File: src/rtl/osc_meter_pkg.sv
// Shared definitions for the oscillator frequency meter: default parameter
// values and the measurement FSM state encoding.
package osc_meter_pkg;

  localparam int DEF_CHANNELS       = 4;
  localparam int DEF_COUNTER_LENGTH = 32;
  localparam int DEF_WINDOW_LENGTH  = 24;

  typedef enum logic [1:0] {
    ST_IDLE    = 2'd0,
    ST_ARM     = 2'd1,
    ST_MEASURE = 2'd2,
    ST_FINISH  = 2'd3
  } meter_state_t;

endpackage

File: src/rtl/osc_edge_sync.sv
// Two-flop synchroniser for one asynchronous oscillator bit, followed by a
// registered rising-edge detector. An input edge produces a one-cycle rise
// pulse that the counter consumes three clocks after the edge is first sampled.
module osc_edge_sync
  import osc_meter_pkg::*;
(
  input  logic clk,
  input  logic rst_n,
  input  logic osc,
  output logic rise
);

  // sync[0] catches metastability, sync[1] is the clean sample, sync[2] its history
  logic [2:0] sync;

  // Shift the oscillator through the synchroniser and register the 0->1 transition
  always_ff @(posedge clk or negedge rst_n) begin
    if (!rst_n) begin
      sync <= '0;
      rise <= 1'b0;
    end else begin
      sync <= {sync[1:0], osc};
      rise <= sync[1] & ~sync[2];
    end
  end

endmodule

File: src/rtl/osc_freq_meter.sv
// Multi-channel oscillator frequency meter. START (accepted only in IDLE)
// latches WINDOW; the meter arms for one cycle, counts synchronised rising
// edges on every OSC_IN bit for WINDOW clock cycles, then publishes the counts
// in COUNT together with a one-cycle DONE pulse. COUNT/SATURATED hold their
// value until the next measurement finishes.
// Optional feature: define OSC_METER_SATURATE_EN to make the working counters
// stick at all-ones and raise SATURATED instead of wrapping.
module osc_freq_meter
  import osc_meter_pkg::*;
#(
  parameter int CHANNELS       = DEF_CHANNELS,
  parameter int COUNTER_LENGTH = DEF_COUNTER_LENGTH,
  parameter int WINDOW_LENGTH  = DEF_WINDOW_LENGTH
) (
  input  logic                               CLK,
  input  logic                               RESETN,
  input  logic [CHANNELS-1:0]                OSC_IN,
  input  logic                               START,
  input  logic [WINDOW_LENGTH-1:0]           WINDOW,
  output logic                               BUSY,
  output logic                               DONE,
  output logic [CHANNELS*COUNTER_LENGTH-1:0] COUNT,
  output logic [CHANNELS-1:0]                SATURATED
);

  meter_state_t             state;
  logic [WINDOW_LENGTH-1:0] remaining;   // latched window, counted down in MEASURE
  logic                     enter_finish;

  // The next edge moves into FINISH: an empty window straight from ARM, or the last MEASURE cycle
  assign enter_finish = ((state == ST_ARM) && (remaining == '0)) ||
                        ((state == ST_MEASURE) && (remaining == WINDOW_LENGTH'(1)));

  // Measurement sequencer with registered BUSY and DONE
  always_ff @(posedge CLK or negedge RESETN) begin
    if (!RESETN) begin
      state     <= ST_IDLE;
      remaining <= '0;
      BUSY      <= 1'b0;
      DONE      <= 1'b0;
    end else begin
      DONE <= enter_finish;
      case (state)
        ST_IDLE: begin
          if (START) begin
            remaining <= WINDOW;
            BUSY      <= 1'b1;
            state     <= ST_ARM;
          end
        end
        ST_ARM: begin
          state <= enter_finish ? ST_FINISH : ST_MEASURE;
        end
        ST_MEASURE: begin
          remaining <= remaining - WINDOW_LENGTH'(1);
          if (enter_finish) begin
            state <= ST_FINISH;
          end
        end
        ST_FINISH: begin
          BUSY  <= 1'b0;
          state <= ST_IDLE;
        end
        default: begin
          state <= ST_IDLE;
        end
      endcase
    end
  end

  genvar gi;
  generate
    for (gi = 0; gi < CHANNELS; gi++) begin : g_chan
      logic                      rise;
      logic [COUNTER_LENGTH-1:0] work_cnt;
      logic [COUNTER_LENGTH-1:0] cnt_next;
      logic [COUNTER_LENGTH-1:0] result;

      osc_edge_sync u_edge (
        .clk   (CLK),
        .rst_n (RESETN),
        .osc   (OSC_IN[gi]),
        .rise  (rise)
      );

`ifdef OSC_METER_SATURATE_EN
      logic work_ovf;
      logic ovf_next;
      logic result_ovf;

      // Next working count: cleared in ARM, sticks at all-ones with a sticky overflow in MEASURE
      always_comb begin
        cnt_next = work_cnt;
        ovf_next = work_ovf;
        if (state == ST_ARM) begin
          cnt_next = '0;
          ovf_next = 1'b0;
        end else if ((state == ST_MEASURE) && rise) begin
          if (&work_cnt) begin
            ovf_next = 1'b1;
          end else begin
            cnt_next = work_cnt + COUNTER_LENGTH'(1);
          end
        end
      end

      // Overflow flag tracks the working counter and is published with the count
      always_ff @(posedge CLK or negedge RESETN) begin
        if (!RESETN) begin
          work_ovf   <= 1'b0;
          result_ovf <= 1'b0;
        end else begin
          work_ovf <= ovf_next;
          if (enter_finish) begin
            result_ovf <= ovf_next;
          end
        end
      end

      assign SATURATED[gi] = result_ovf;
`else
      // Next working count: cleared in ARM, wraps modulo 2^COUNTER_LENGTH in MEASURE
      always_comb begin
        cnt_next = work_cnt;
        if (state == ST_ARM) begin
          cnt_next = '0;
        end else if ((state == ST_MEASURE) && rise) begin
          cnt_next = work_cnt + COUNTER_LENGTH'(1);
        end
      end

      assign SATURATED[gi] = 1'b0;
`endif

      // Working counter, and result capture that includes an edge landing in the final MEASURE cycle
      always_ff @(posedge CLK or negedge RESETN) begin
        if (!RESETN) begin
          work_cnt <= '0;
          result   <= '0;
        end else begin
          work_cnt <= cnt_next;
          if (enter_finish) begin
            result <= cnt_next;
          end
        end
      end

      assign COUNT[gi*COUNTER_LENGTH +: COUNTER_LENGTH] = result;
    end
  endgenerate

endmodule

File: config.mk
export PLATFORM = ihp-sg13g2
export DESIGN_NAME = osc_freq_meter
export DESIGN_NICKNAME = d
export VERILOG_FILES = /design/src/rtl/osc_meter_pkg.sv /design/src/rtl/osc_edge_sync.sv /design/src/rtl/osc_freq_meter.sv
export SDC_FILE = /design/constraint.sdc
export NUM_CORES = 1
export LEC_CHECK = 0
export BUFFER_PORTS_ARGS = -buffer_cell sg13g2_buf_2
export CORE_UTILIZATION = 50
export CTS_BUF_LIST = sg13g2_buf_4
export DETAILED_ROUTE_END_ITERATION = 16
export PLACE_DENSITY = 0.72
export REMOVE_ABC_BUFFERS = 1
export SETUP_SLACK_MARGIN = 0.2
export SLEW_MARGIN = 0
export SYNTH_ARGS = -nofsm -noshare
export SYNTH_HDL_FRONTEND = slang
export SYNTH_SLANG_ARGS = --single-unit
File: constraint.sdc
create_clock -name CLK -period 1.6 [get_ports CLK]
set_input_delay 0.32 -clock CLK [delete_from_list [all_inputs] [get_ports CLK]]
set_output_delay 0.32 -clock CLK [all_outputs]
set_load 0.005 [all_outputs]
# After elaboration in Yosys (flattened, before gate mapping)
# Cells that the tools add are included.
# W data, S select, Z words.
[op_classes]
add_sub_neg = 5
eq_ne = 6
muxes = 16
bitwise = 8
n_reduce_logical = 14
[op_table]
columns = ["cell", "n"]
rows = [
  ["$mux W32", 8],
  ["$add A32 B1 Y32 const B", 4],
  ["$pmux W24 S2", 1],
  ["$eq A24 B1 Y1 const B", 1],
  ["$logic_not A24 Y1", 1],
  ["$mux W24", 1],
  ["$sub A24 B1 Y24 const B", 1],
  ["$pmux W2 S4", 1],
  ["$logic_and A1 B1 Y1", 6],
  ["$reduce_and A2 Y1", 3],
  ["$and A1 B1 Y1", 4],
  ["$eq A2 B2 Y1 const B", 2],
  ["$mux W2", 2],
  ["$ne A2 B2 Y1 const B", 2],
  ["$not A1 Y1", 4],
  ["$reduce_bool A2 Y1", 2],
  ["$eq A2 B1 Y1 const B", 1],
  ["$logic_not A2 Y1", 1],
  ["$mux W1", 2],
  ["$pmux W1 S2", 1],
  ["$logic_or A1 B1 Y1", 1],
]
[word_totals]
ff_bits = 300
output_inout_bits = 134
word_cells = 69

# Depth between registers and ports, before layout
# Gate-level depths: netlist (run 1).
[logic_depth]
word_depth = 5
ltp_mapped = 10

# Hierarchy
# Synthesis (run 1) repeated with hierarchy kept, for this count alone.
[unflattened]
cells_unflattened = 1463
hier_area_um2 = 26409.6
[modules_own_cells]
columns = ["mod", "n_inst", "cells_each", "area_per_inst_um2"]
rows = [
  ["osc_freq_meter", 1, 1443, 25575.0],
  ["osc_edge_sync", 4, 5, 208.7],
]

# Least setup slack after synthesis (run 1)
# OpenSTA, ideal clock, no wires.
[synth_path]
kind = "flip-flop to flip-flop"
from = "reg state[0]"
to = "reg g_chan[3].result[23]"
t_arrival_ns = 1.216
setup_slack_ns = 0.256
path_stages_with_launch = 9
period_less_slack_ns = 1.344
path_cell_list = "dfrbpq_1 > buf_8 > nand2b_2 > buf_8 > nor4_2 > buf_8 > nand4_1 > xor2_1 > o21ai_1"
[synth_between]
elab_chain_len = 4
word_cells_on_any_way = 8
classes_between = "eq/ne: 2; mux: 2; reduce/logical: 4"
[synth_rtl]
columns = ["element", "line_no", "rtl"]
rows = [
  ["from (decl)", "osc_freq_meter.sv:26", "meter_state_t state;"],
  ["from (signal assigned)", "osc_freq_meter.sv:52", "state <= enter_finish ? ST_FINISH : ST_MEASURE;"],
  ["$eq A2 B2 Y1", "osc_freq_meter.sv:32, osc_freq_meter.sv:127", ""],
  ["$logic_and A1 B1 Y1", "osc_freq_meter.sv:127", "end else if ((state == ST_MEASURE) && rise) begin"],
  ["$mux W32", "osc_freq_meter.sv:127", ""],
  ["$mux W32", "osc_freq_meter.sv:125", "if (state == ST_ARM) begin"],
  ["to (signal assigned)", "osc_freq_meter.sv:143", "result <= cnt_next;"],
  ["to (decl)", "osc_freq_meter.sv:77", "logic [COUNTER_LENGTH-1:0] result;"],
]
# Parallel ways exist; a longest one is shown, timed or not.
# A chain may end at the register's enable or synchronous reset.

# Final worst setup path (run 1)
[layout_path]
from = "reg remaining[13]"
to = "reg g_chan[0].result[31]"
[layout_between]
elab_chain_len = 3
word_cells_on_any_way = 5
classes_between = "eq/ne: 1; reduce/logical: 4"
[layout_rtl]
columns = ["element", "line_no", "rtl"]
rows = [
  ["from (decl)", "osc_freq_meter.sv:27", "logic [WINDOW_LENGTH-1:0] remaining;"],
  ["from (signal assigned)", "osc_freq_meter.sv:55", "remaining <= remaining - WINDOW_LENGTH'(1);"],
  ["$eq A24 B1 Y1 or $logic_not A24 Y1 (tied branches)", "osc_freq_meter.sv:32, osc_freq_meter.sv:31", ""],
  ["$logic_and A1 B1 Y1, on equally long branches", "osc_freq_meter.sv:32, osc_freq_meter.sv:31", ""],
  ["$logic_or A1 B1 Y1 (*)", "osc_freq_meter.sv:31", "assign enter_finish = ((state == ST_ARM) && (remaining == '0)) ||"],
  ["to (signal assigned)", "osc_freq_meter.sv:143", ""],
  ["to (decl)", "osc_freq_meter.sv:77", ""],
]
# Mark *: on every way between the ends. The rest lies on a longest branch, timed or not.

==> impl_metrics.ini, run 1 <==
[floorplan]
fp-row-count = 59
floorplan.tapcells = 0
initial_core_utilization = 0.5127
die-area_um2 = 69230
die_w_um = 263.1
die_height_um = 263.1
core_region_area_um2 = 50740
boundaryPins = 165

[grt]
gr-usage-all-layers = 0.09384
grt_pass1_wl_um = 78710
grt_overflow_total = 0
grt_pass1_vias = 11701
grt_max_degree = 9
grt_antenna_before_repair = 0

[timing]
fanout_violations = 0
max_slew_margin = 0.8645
finalSetupViolCount = 0
fmax_mhz = 697.4
timing_worst_slew_pin_value_ns = 0.3399
hold-worst-slack_ns = 0.09656
clock_period_minus_worst_slack_ns = 1.434
setup_slack_ns = 0.1660
fin_skew_ns = 0.02059
maxSlewViolCount = 0
period_utilization_post_route = 0.8962
rsz0062_at_grt = yes
finalHoldViolCount = 0

[power_and_ir_drop]
power_density_nw_per_um2 = 480.2
cell_internal_pwr_uw = 12420
max-vdd-ir-drop_uv = 6854
switching_share = 0.1665
comb_power_share = 0.049
net-switching-power_uw = 2482
pwr-share-clk = 0.228
total_leakage_power_uw = 1.422
share_of_power_burned_in_registers = 0.722
p_total_uw = 14900

[critical_path]
critPathKind = reg -> reg
crit_path_start = remaining[13]$_DFFE_PN0P_
rr_startpoint = remaining[13]$_DFFE_PN0P_
worst_path_max_delay_cell = sg13g2_dfrbpq_2
cpLargestDelayFamily = buffers and inverters
crit-reg2reg-capture = g_chan[0].result[31]$_DFFE_PN0P_
critPathMaxStageDelay_ns = 0.21
critical_path_buf_inv_count = 6
timing.critical_path.from_type = flop
critPathMaxFanout = 8
cp_cell_sequence = nor3_2 > nand3_1 > buf_2 > buf_1 > nor4_2 > buf_2 > nand2_2 > buf_8 > buf_16 > buf_4 > o21ai_1
critPathArrivalTime_ns = 1.69
worstPathRequired_ns = 1.86
setup.reg_to_reg.worst_slack_ns = 0.17
reg2reg_depth = 11
timing.critical_path.mode_cell = sg13g2_buf_2
worst_setup_ep_type = flop

[synth]
synth_ff_type = sg13g2_dfrbpq_1
synth_xor_xnor_area_share = 0.04240
post_synthesis_simple_gate_area_fraction = 0.1769
yosysTopAreaCellShare = 0.5649
synth.top_cells.by_area = sg13g2_dfrbpq_1 (56%), sg13g2_o21ai_1 (7.8%), sg13g2_mux2_1 (4.5%)
largest_area_contributor_in_the_synthesized_netlist = sg13g2_dfrbpq_1
post_synth.cell_area_avg_um2 = 18.28
synth_cell_type_count = 35
synthesized_instance_count = 1423
synth_comb_area_leader = simple AND/OR/NAND/NOR gates
synth.area.mux_share = 0.04533
synthesis.yosys.warnings = 1
synth_seq_area_share = 0.5649
syn-cell-area_um2 = 26020
synth_compound_area_frac = 0.1104
synth_seq_cells = 300

[place]
place_worst_setup_slack_ns = 0.01989
post-dp-hpwl_um = 38450
buffer_ports.inserted = 160
gp_congestion = 0.5014

[layout]
layout.cells.most_common = sg13g2_dfrbpq_1
final_layout_size_suffix_gt1_frac = 0.2336
antennaDiodeCount = 0
most-common-layout-cells = sg13g2_dfrbpq_1 (283), sg13g2_o21ai_1 (224), sg13g2_buf_2 (219)
num-nets-final = 1825
area.growth.synth_to_final_pct = 19.28

[cts]
clock_root_buffer_master = sg13g2_buf_4
clock_tree.buffer_depth = 3
cts_tree = done
htree_levels = 3
clk_pin_slew_ns = 0.05
cts_made_buffers = 61
clock-sinks = 300
clock_latency_ns = 0.40

[min_path]
hp-class = in -> reg
hold_path_end = remaining[22]$_DFFE_PN0P_
cell_depth_of_the_worst_hold_path = 3
holdCritStartpoint = WINDOW[22]

[drt]
detailroute.wirelength.metal3_um = 22870
post_drt_wl_per_cell_um = 28.34
wl_metal4_um = 1436
routed_wl_um = 51800
drt_pass1_iterations = 4
vias = 11776
wl_metal2_um = 27490
number_of_design_rule_violations_left_by_the_first_detailed_router_iteration = 697
remaining_drc_errors = 0
via_per_inst = 6.442
postRouteAntennaNets = 0

[flow_run]
timing.max_cap.violations = 0

[status]
outcome = finished, final reports clean
-- registers in the layout, indices dropped and copies added, names as in the netlist --
| register | flops |
|---|---|
| state | 2 |
| g_chan.work_cnt | 128 |
| remaining | 24 |
| DONE | 1 |
| BUSY | 1 |
| g_chan.result | 128 |
| g_chan.u_edge.rise | 4 |
| g_chan.u_edge.sync | 12 |
-- tightest hold or removal path, cell delays in order --
cell,delay (ns)
sg13g2_buf_2,0.06
sg13g2_inv_1,0.03
sg13g2_a221oi_1,0.06
-- logic make-up after synthesis --
family / Yosys count
simple gates: 486
compound gates: 305
flops: 300
buf+inv: 190
xor+xnor: 76
mux: 65
other cells: 1
-- worst max-delay path by stage --
stage	cells after the start	slack [ns]	end
final	11	0.17	g_chan[0].result[31]$_DFFE_PN0P_
after global routing	10	0.1	g_chan[3].result[18]$_DFFE_PN0P_
after CTS	6	0.18	g_chan[0].result[15]$_DFFE_PN0P_
after detailed placement	8	0.02	g_chan[0].result[4]$_DFFE_PN0P_
after global placement	8	0.05	g_chan[0].result[4]$_DFFE_PN0P_
after floorplan	5	-4.75	g_chan[0].result[10]$_DFFE_PN0P_
-- power by group through the flow --
stage / logic (µW) / clock network (µW) / registers [µW]
global route: 821 / 3720 / 10800
global placement: 645 / 0 / 10900
CTS: 705 / 3420 / 10700
detailed placement: 676 / 0 / 10900
floorplan: 382 / 0 / 10800
finish: 736 / 3400 / 10800
-- layer usage --
metal / track usage / vias to the layer above / share of wire
Metal1: - / 6009 / -
Metal5: 0 / - / 0.00015
Metal2: 0.2330 / 5493 / 0.53
Metal4: 0.001495 / 2 / 0.028
Metal3: 0.1492 / 272 / 0.44
-- through the flow --
step | util | std cells | instance area, µm² | TNS [ns]
final | 0.6116 | 1828 | 31030 | 0
after global routing | 0.6116 | 1828 | 31030 | 0
after CTS | 0.5874 | 1790 | 29810 | 0
after detailed placement | 0.5546 | 1664 | 28140 | 0
after global placement | 0.5544 | 1662 | 28130 | 0
after floorplan | - | 1290 | 24780 | -723.00
-- timing repair --
action / CTS / global route
endpoints found under the setup margin: 156 / 200
resized for setup: 43 / 126
hold buffers: 4 / 0
setup buffers: 25 / 38
hold endpoints to repair: 4 / 0
pin swaps: 23 / 57
-- final cells by class --
class | instances | area, µm²
Clock buffer | 65 | 943.5
Clock inverter | 32 | 214.1
Fill cell | 2540 | 19710
Inverter | 54 | 293.9
Multi-Input combinational cell | 932 | 10110
Sequential cell | 300 | 14730
Tie cell | 4 | 29.03
Timing Repair Buffer | 441 | 4716
-- cell usage after synthesis (30+ instances only) --
| cell type | instances |
|---|---|
| sg13g2_xnor2_1 | 53 |
| sg13g2_nor2_1 | 107 |
| sg13g2_nor4_1 | 44 |
| sg13g2_mux2_1 | 65 |
| sg13g2_dfrbpq_1 | 300 |
| sg13g2_and2_1 | 30 |
| sg13g2_nor3_1 | 44 |
| sg13g2_buf_2 | 50 |
| sg13g2_a21oi_1 | 51 |
| sg13g2_nand3_1 | 53 |
| sg13g2_buf_1 | 72 |
| sg13g2_nand2_1 | 64 |
| sg13g2_inv_1 | 54 |
| sg13g2_nand4_1 | 47 |
| sg13g2_o21ai_1 | 224 |
No activity file was read; power rests on OpenSTA's default activity.
==> run 2: changes to the inputs <==
--- a/config.mk
+++ b/config.mk
@@ -5,11 +5,12 @@
 export SDC_FILE = /design/constraint.sdc
 export NUM_CORES = 1
 export LEC_CHECK = 0
+export ABC_AREA = 1
 export BUFFER_PORTS_ARGS = -buffer_cell sg13g2_buf_2
 export CORE_UTILIZATION = 50
 export CTS_BUF_LIST = sg13g2_buf_4
 export DETAILED_ROUTE_END_ITERATION = 16
-export PLACE_DENSITY = 0.72
+export PLACE_DENSITY = 0.73
 export REMOVE_ABC_BUFFERS = 1
 export SETUP_SLACK_MARGIN = 0.2
 export SLEW_MARGIN = 0
==> impl_metrics.ini, run 2 <==
[floorplan]
boundaryPins = 165
core_region_area_um2 = 45720
floorplan.tapcells = 0
die_w_um = 251.5
initial_core_utilization = 0.5127
die_height_um = 251.5
fp-row-count = 56
die-area_um2 = 63260

[synth]
post_synthesis_simple_gate_area_fraction = 0.1975
largest_area_contributor_in_the_synthesized_netlist = sg13g2_dfrbpq_1
synthesis.yosys.warnings = 1
synthesized_instance_count = 1265
synth_ff_type = sg13g2_dfrbpq_1
synth.area.mux_share = 0.07431
syn-cell-area_um2 = 23440
synth_comb_area_leader = simple AND/OR/NAND/NOR gates
synth_seq_cells = 300
synth_xor_xnor_area_share = 0.002477
netlist_top_cells_count = sg13g2_dfrbpq_1 (300), sg13g2_nor2_1 (177), sg13g2_inv_1 (174)
synth.top_cells.by_area = sg13g2_dfrbpq_1 (63%), sg13g2_mux2_1 (7.4%), sg13g2_nor2_1 (5.5%)
synth_seq_area_share = 0.6270
synth_compound_area_frac = 0.04024
synth_most_common_cell = sg13g2_dfrbpq_1
post_synth.cell_area_avg_um2 = 18.53
synth_cell_type_count = 29
yosysTopAreaCellShare = 0.6270

[layout]
reg.largest.list = g_chan.result: 128 flops, g_chan.work_cnt: 128 flops, remaining: 24 flops
final.fill_count = 1996
fin_cells = 1983
area.growth.synth_to_final_pct = 34.92
final-seq-area_um2 = 14710
num-nets-final = 1982
postLayoutCellArea_um2 = 31630
layout.core_utilization = 0.6917
final_layout_size_suffix_gt1_frac = 0.3404
multi_input_comb_area_um2 = 8437
layout.cells.most_common = sg13g2_buf_1
most-common-layout-cells = sg13g2_buf_1 (342), sg13g2_dfrbpq_1 (293), sg13g2_buf_2 (266)
antennaDiodeCount = 0

[grt]
grt_pass1_vias = 11239
grt_util_metal4 = 0.0006181
busiest_layer = Metal2
grt_max_degree = 9
gr-usage-all-layers = 0.09532
gr-usage-metal3 = 0.1500
grt_pass1_wl_um = 72720
grt_antenna_before_repair = 0
grt_overflow_total = 0
globalRoutemetal2Util = 0.2393

[timing]
fmax_mhz = 370.8
maxSlewViolCount = 0
rsz0062_at_grt = yes
fin_skew_ns = 0.02061
clock_period_minus_worst_slack_ns = 2.697
hold-worst-slack_ns = 0.1393
setup_slack_ns = -1.097
finalHoldViolCount = 0
max_slew_margin = 0.8965
fanout_violations = 0
finalSetupViolCount = 184
period_utilization_post_route = 1.686
timing_worst_slew_pin_value_ns = 0.2596

[status]
failing_checks = negative setup slack
outcome = complete, but fails checks

[place]
post-place-cells = 1702
buffer_ports.inserted = 160
postPlaceCellArea_um2 = 27380
post-dp-hpwl_um = 32460
gp_congestion = 0.5138

[cts]
cts_made_buffers = 60
clock_latency_ns = 0.41
cts_tree = done
clk_pin_slew_ns = 0.05
clock-sinks = 300
clock_tree.buffer_depth = 3
htree_levels = 3
clock_root_buffer_master = sg13g2_buf_4

[critical_path]
worst_path_max_delay_cell = sg13g2_dfrbpq_2
worst_setup_ep_type = flop
critPathMaxFanout = 2
worstPathRequired_ns = 1.88
timing.critical_path.mode_cell = sg13g2_buf_1
critPathMaxStageDelay_ns = 0.21
timing.critical_path.from_type = flop
critPathArrivalTime_ns = 2.98
critPathKind = reg -> reg

[drt]
via_per_inst = 5.622
number_of_design_rule_violations_left_by_the_first_detailed_router_iteration = 565
remaining_drc_errors = 0
postRouteAntennaNets = 0
drt_pass1_iterations = 4
post_drt_wl_per_cell_um = 24.38
vias = 11149
routed_wl_um = 48340

[power_and_ir_drop]
max-vdd-ir-drop_uv = 22030
total_leakage_power_uw = 1.120
power_density_nw_per_um2 = 530.5

[min_path]
hp-class = in -> reg

[flow_run]
timing.max_cap.violations = 0
## run 2: layout make-up
cell class                 count  share of cell area
sequential                   300              0.4651
inverter                     175             0.03362
clock inverter                29            0.005508
timing repair buffer         671              0.1982
clock buffer                  65             0.02983
tie                            4           0.0009180
multi-input combinational    739              0.2668
## run 2: per-stage QoR
step | setup WS (ns) | total power, µW | setup TNS (ns)
after global routing | -1.282 | 17370 | -171.21
final | -1.097 | 16780 | -126.54
after detailed placement | -0.9006 | 12990 | -90.31
after global placement | -0.8458 | 12930 | -82.54
after CTS | -0.8553 | 16490 | -101.22
after floorplan | -3.729 | 12020 | -577.63
## run 2: per-layer routing
layer	share of wire	up-vias	wire, µm
Metal1	-	5788	-
Metal5	0	-	0
Metal2	0.55	5108	26690
Metal4	0.030	0	1453
Metal3	0.42	253	20200
## run 2: worst max-delay path, delay by kind of cell, from the launching register on
family / cells / cell delay (ns)
muxes: 1 / 0.11
buffers and inverters: 28 / 1.86
and+or+nand+nor: 4 / 0.36
DFF: 1 / 0.21
## run 2: logic make-up after synthesis
group,Yosys count
other cells,1
simple gates,538
buf+inv,225
flops,300
compound gates,101
xor+xnor,4
mux,96
## run 2: final timing paths
kind	cells after the start	to	slack, ns	start
max	33	g_chan[1].result[1]$_DFFE_PN0P_	-1.10	state[0]$_DFFE_PN0P_
max in group asynchronous	4	g_chan[1].work_cnt[29]$_DFF_PN0_	0.81	RESETN
min reg2reg	0	g_chan[3].u_edge.sync[1]$_DFF_PN0_	0.19	g_chan[3].u_edge.sync[0]$_DFF_PN0_
min in group asynchronous	2	g_chan[1].result[21]$_DFFE_PN0P_	0.30	RESETN
max reg2reg	33	g_chan[1].result[1]$_DFFE_PN0P_	-1.10	state[0]$_DFFE_PN0P_
min	3	remaining[13]$_DFFE_PN0P_	0.14	WINDOW[13]
## run 2: where the power goes
group | internal, µW | total, µW | switching, µW
combinational | 992 | 2530 | 1540
sequential | 10700 | 10900 | 164
clock | 1550 | 3350 | 1800
## run 2: what timing repair did
action | CTS | global route
resized for setup | 195 | 187
hold buffers | 3 | 1
setup buffers | 113 | 70
pin swaps | 55 | 75
setup endpoints to repair | 248 | 268
endpoints found under the hold margin | 3 | 1
==> run 3: changes to the inputs <==
--- a/config.mk
+++ b/config.mk
@@ -7,11 +7,10 @@
 export LEC_CHECK = 0
 export ABC_AREA = 1
 export BUFFER_PORTS_ARGS = -buffer_cell sg13g2_buf_2
-export CORE_UTILIZATION = 50
+export CORE_UTILIZATION = 55
 export CTS_BUF_LIST = sg13g2_buf_4
 export DETAILED_ROUTE_END_ITERATION = 16
-export PLACE_DENSITY = 0.73
-export REMOVE_ABC_BUFFERS = 1
+export PLACE_DENSITY = 0.79
 export SETUP_SLACK_MARGIN = 0.2
 export SLEW_MARGIN = 0
 export SYNTH_ARGS = -nofsm -noshare
==> impl_metrics.ini, run 3 (synthesis gave the netlist of run 2 again) <==
[critical_path]
worst_setup_ep_type = flop
worstPathRequired_ns = 1.88
setup.reg_to_reg.worst_slack_ns = -1.09
timing.critical_path.from_type = flop
critPathKind = reg -> reg
critPathMaxFanout = 5
critPathArrivalTime_ns = 2.97

[floorplan]
fp-row-count = 54
boundaryPins = 165
floorplan.tapcells = 0
core_region_area_um2 = 42030
die_height_um = 241.4
die-area_um2 = 58290
die_w_um = 241.4
initial_core_utilization = 0.5577

[flow_run]
timing.max_cap.violations = 0

[cts]
clock_tree.buffer_depth = 3
clock_root_buffer_master = sg13g2_buf_4
clk_pin_slew_ns = 0.05
clock-sinks = 300
clock_latency_ns = 0.41
cts_tree = done
htree_levels = 3
cts_made_buffers = 61

[layout]
multi_input_comb_area_um2 = 8393
antennaDiodeCount = 0
final.fill_count = 1521
final_layout_size_suffix_gt1_frac = 0.3391
area.growth.synth_to_final_pct = 39.44
most-common-layout-cells = sg13g2_buf_1 (375), sg13g2_dfrbpq_1 (291), sg13g2_buf_2 (262)
reg.largest.list = g_chan.result: 128 flops, g_chan.work_cnt: 128 flops, remaining: 24 flops
num-nets-final = 2033
layout.cells.most_common = sg13g2_buf_1
final-seq-area_um2 = 14710
fin_cells = 2035

[timing]
max_slew_margin = 0.8936
period_utilization_post_route = 1.681
finalHoldViolCount = 0
rsz0062_at_grt = yes
setup_slack_ns = -1.089
finalSetupViolCount = 210
maxSlewViolCount = 0
fanout_violations = 0
fmax_mhz = 371.9
timing_worst_slew_pin_value_ns = 0.2669
clock_period_minus_worst_slack_ns = 2.689
fin_skew_ns = 0.03385
hold-worst-slack_ns = 0.1355

[power_and_ir_drop]
power_density_nw_per_um2 = 506.4
max-vdd-ir-drop_uv = 13210
total_leakage_power_uw = 0.8780

[place]
post-dp-hpwl_um = 32440
post-place-cells = 1681
gp_congestion = 0.5148
buffer_ports.inserted = 160

[drt]
post_drt_wl_per_cell_um = 25.54
routed_wl_um = 51980
number_of_design_rule_violations_left_by_the_first_detailed_router_iteration = 947
drt_pass1_iterations = 5
via_per_inst = 5.783
postRouteAntennaNets = 0
vias = 11768
remaining_drc_errors = 0

[status]
outcome = complete, but fails checks
failing_checks = negative setup slack

[min_path]
hp-class = in -> reg

[grt]
grt_antenna_before_repair = 0
grt_overflow_total = 0
grt_pass1_wl_um = 74700
gr-usage-all-layers = 0.1065
grt_max_degree = 9
grt_pass1_vias = 11248
-- run 3: changes by cell type in the layout (fill, tap and decap cells not counted), moves of 3 or more --
cell	previous run	this run
sg13g2_and2_1	12	15
sg13g2_nor2_1	106	100
sg13g2_nor2_2	71	77
sg13g2_buf_1	342	375
sg13g2_nor3_2	99	96
sg13g2_and2_2	5	2
sg13g2_a21oi_2	13	8
sg13g2_buf_2	266	262
sg13g2_buf_16	2	18
sg13g2_a21oi_1	25	30
sg13g2_buf_8	43	49
sg13g2_nor3_1	25	28
-- run 3: where the power goes --
group,switching (µW),internal (µW)
registers,186,10700
clock network,1820,1560
logic,1430,818
total,3440,13100
-- run 3: final cells by class --
cell class | count | area share
flip-flops and latches | 300 | 0.4502
multi-input cells | 739 | 0.2568
repair buffers | 721 | 0.2241
inverters | 175 | 0.03364
clock buffers | 65 | 0.02887
clock inverters | 31 | 0.005551
tie cells | 4 | 0.0008882
-- run 3: path summary, 6_finish.rpt --
path                                                     from                                 end  cells after the start
max reg2reg                              state[0]$_DFFE_PN0P_    g_chan[0].result[28]$_DFFE_PN0P_                     21
max in group asynchronous                              RESETN    g_chan[1].work_cnt[14]$_DFF_PN0_                      4
min                                                WINDOW[12]           remaining[12]$_DFFE_PN0P_                      3
max                                      state[0]$_DFFE_PN0P_    g_chan[0].result[28]$_DFFE_PN0P_                     21
min in group asynchronous                              RESETN     g_chan[3].work_cnt[3]$_DFF_PN0_                      2
min reg2reg                g_chan[3].u_edge.sync[0]$_DFF_PN0_  g_chan[3].u_edge.sync[1]$_DFF_PN0_                      0
-- run 3: per-layer routing --
| metal | global-route usage | vias to the layer above | routed length [µm] |
|---|---|---|---|
| Metal1 | - | 5896 | - |
| Metal2 | 0.2779 | 5435 | 28870 |
| Metal3 | 0.1553 | 437 | 20150 |
| Metal4 | 0.006304 | 0 | 2961 |
| Metal5 | 0 | - | 0 |
-- run 3: metrics by stage --
step	TNS [ns]	power [µW]	setup slack, ns	util	area, µm²
after floorplan	-66.64	12160	-0.7947	-	23620
after global placement	-73.99	12900	-0.7890	0.6553	27540
after detailed placement	-85.65	12980	-0.8695	0.6553	27540
after CTS	-91.45	16340	-0.7974	0.7332	30820
after global routing	-174.95	17100	-1.352	0.7776	32680
final	-139.19	16550	-1.089	0.7776	32680
-- run 3: repair_timing --
item | CTS | global route
pin swaps | 57 | 91
gates resized for setup | 185 | 196
endpoints found under the setup margin | 235 | 256
endpoints found under the hold margin | 2 | 2
hold buffers | 2 | 2
setup buffers | 153 | 101
-- run 3: critical path: stages (launching register included) --
cell             delay, ns
sg13g2_dfrbpq_2       0.21
sg13g2_inv_8          0.03
sg13g2_buf_1          0.06
sg13g2_nand3_1        0.11
sg13g2_buf_4          0.11
sg13g2_nor3_2         0.10
sg13g2_nand4_1        0.19
sg13g2_nor3_2         0.13
sg13g2_nand4_1        0.18
sg13g2_nor3_2         0.11
sg13g2_nand4_1        0.20
sg13g2_nor3_2         0.13
sg13g2_nand4_1        0.17
sg13g2_buf_1          0.12
sg13g2_nor2_2         0.06
sg13g2_nand3_1        0.08
sg13g2_buf_4          0.11
sg13g2_nor2_2         0.08
sg13g2_nand3_1        0.14
sg13g2_nand2_1        0.08
sg13g2_nand4_1        0.11
sg13g2_nand2_1        0.06
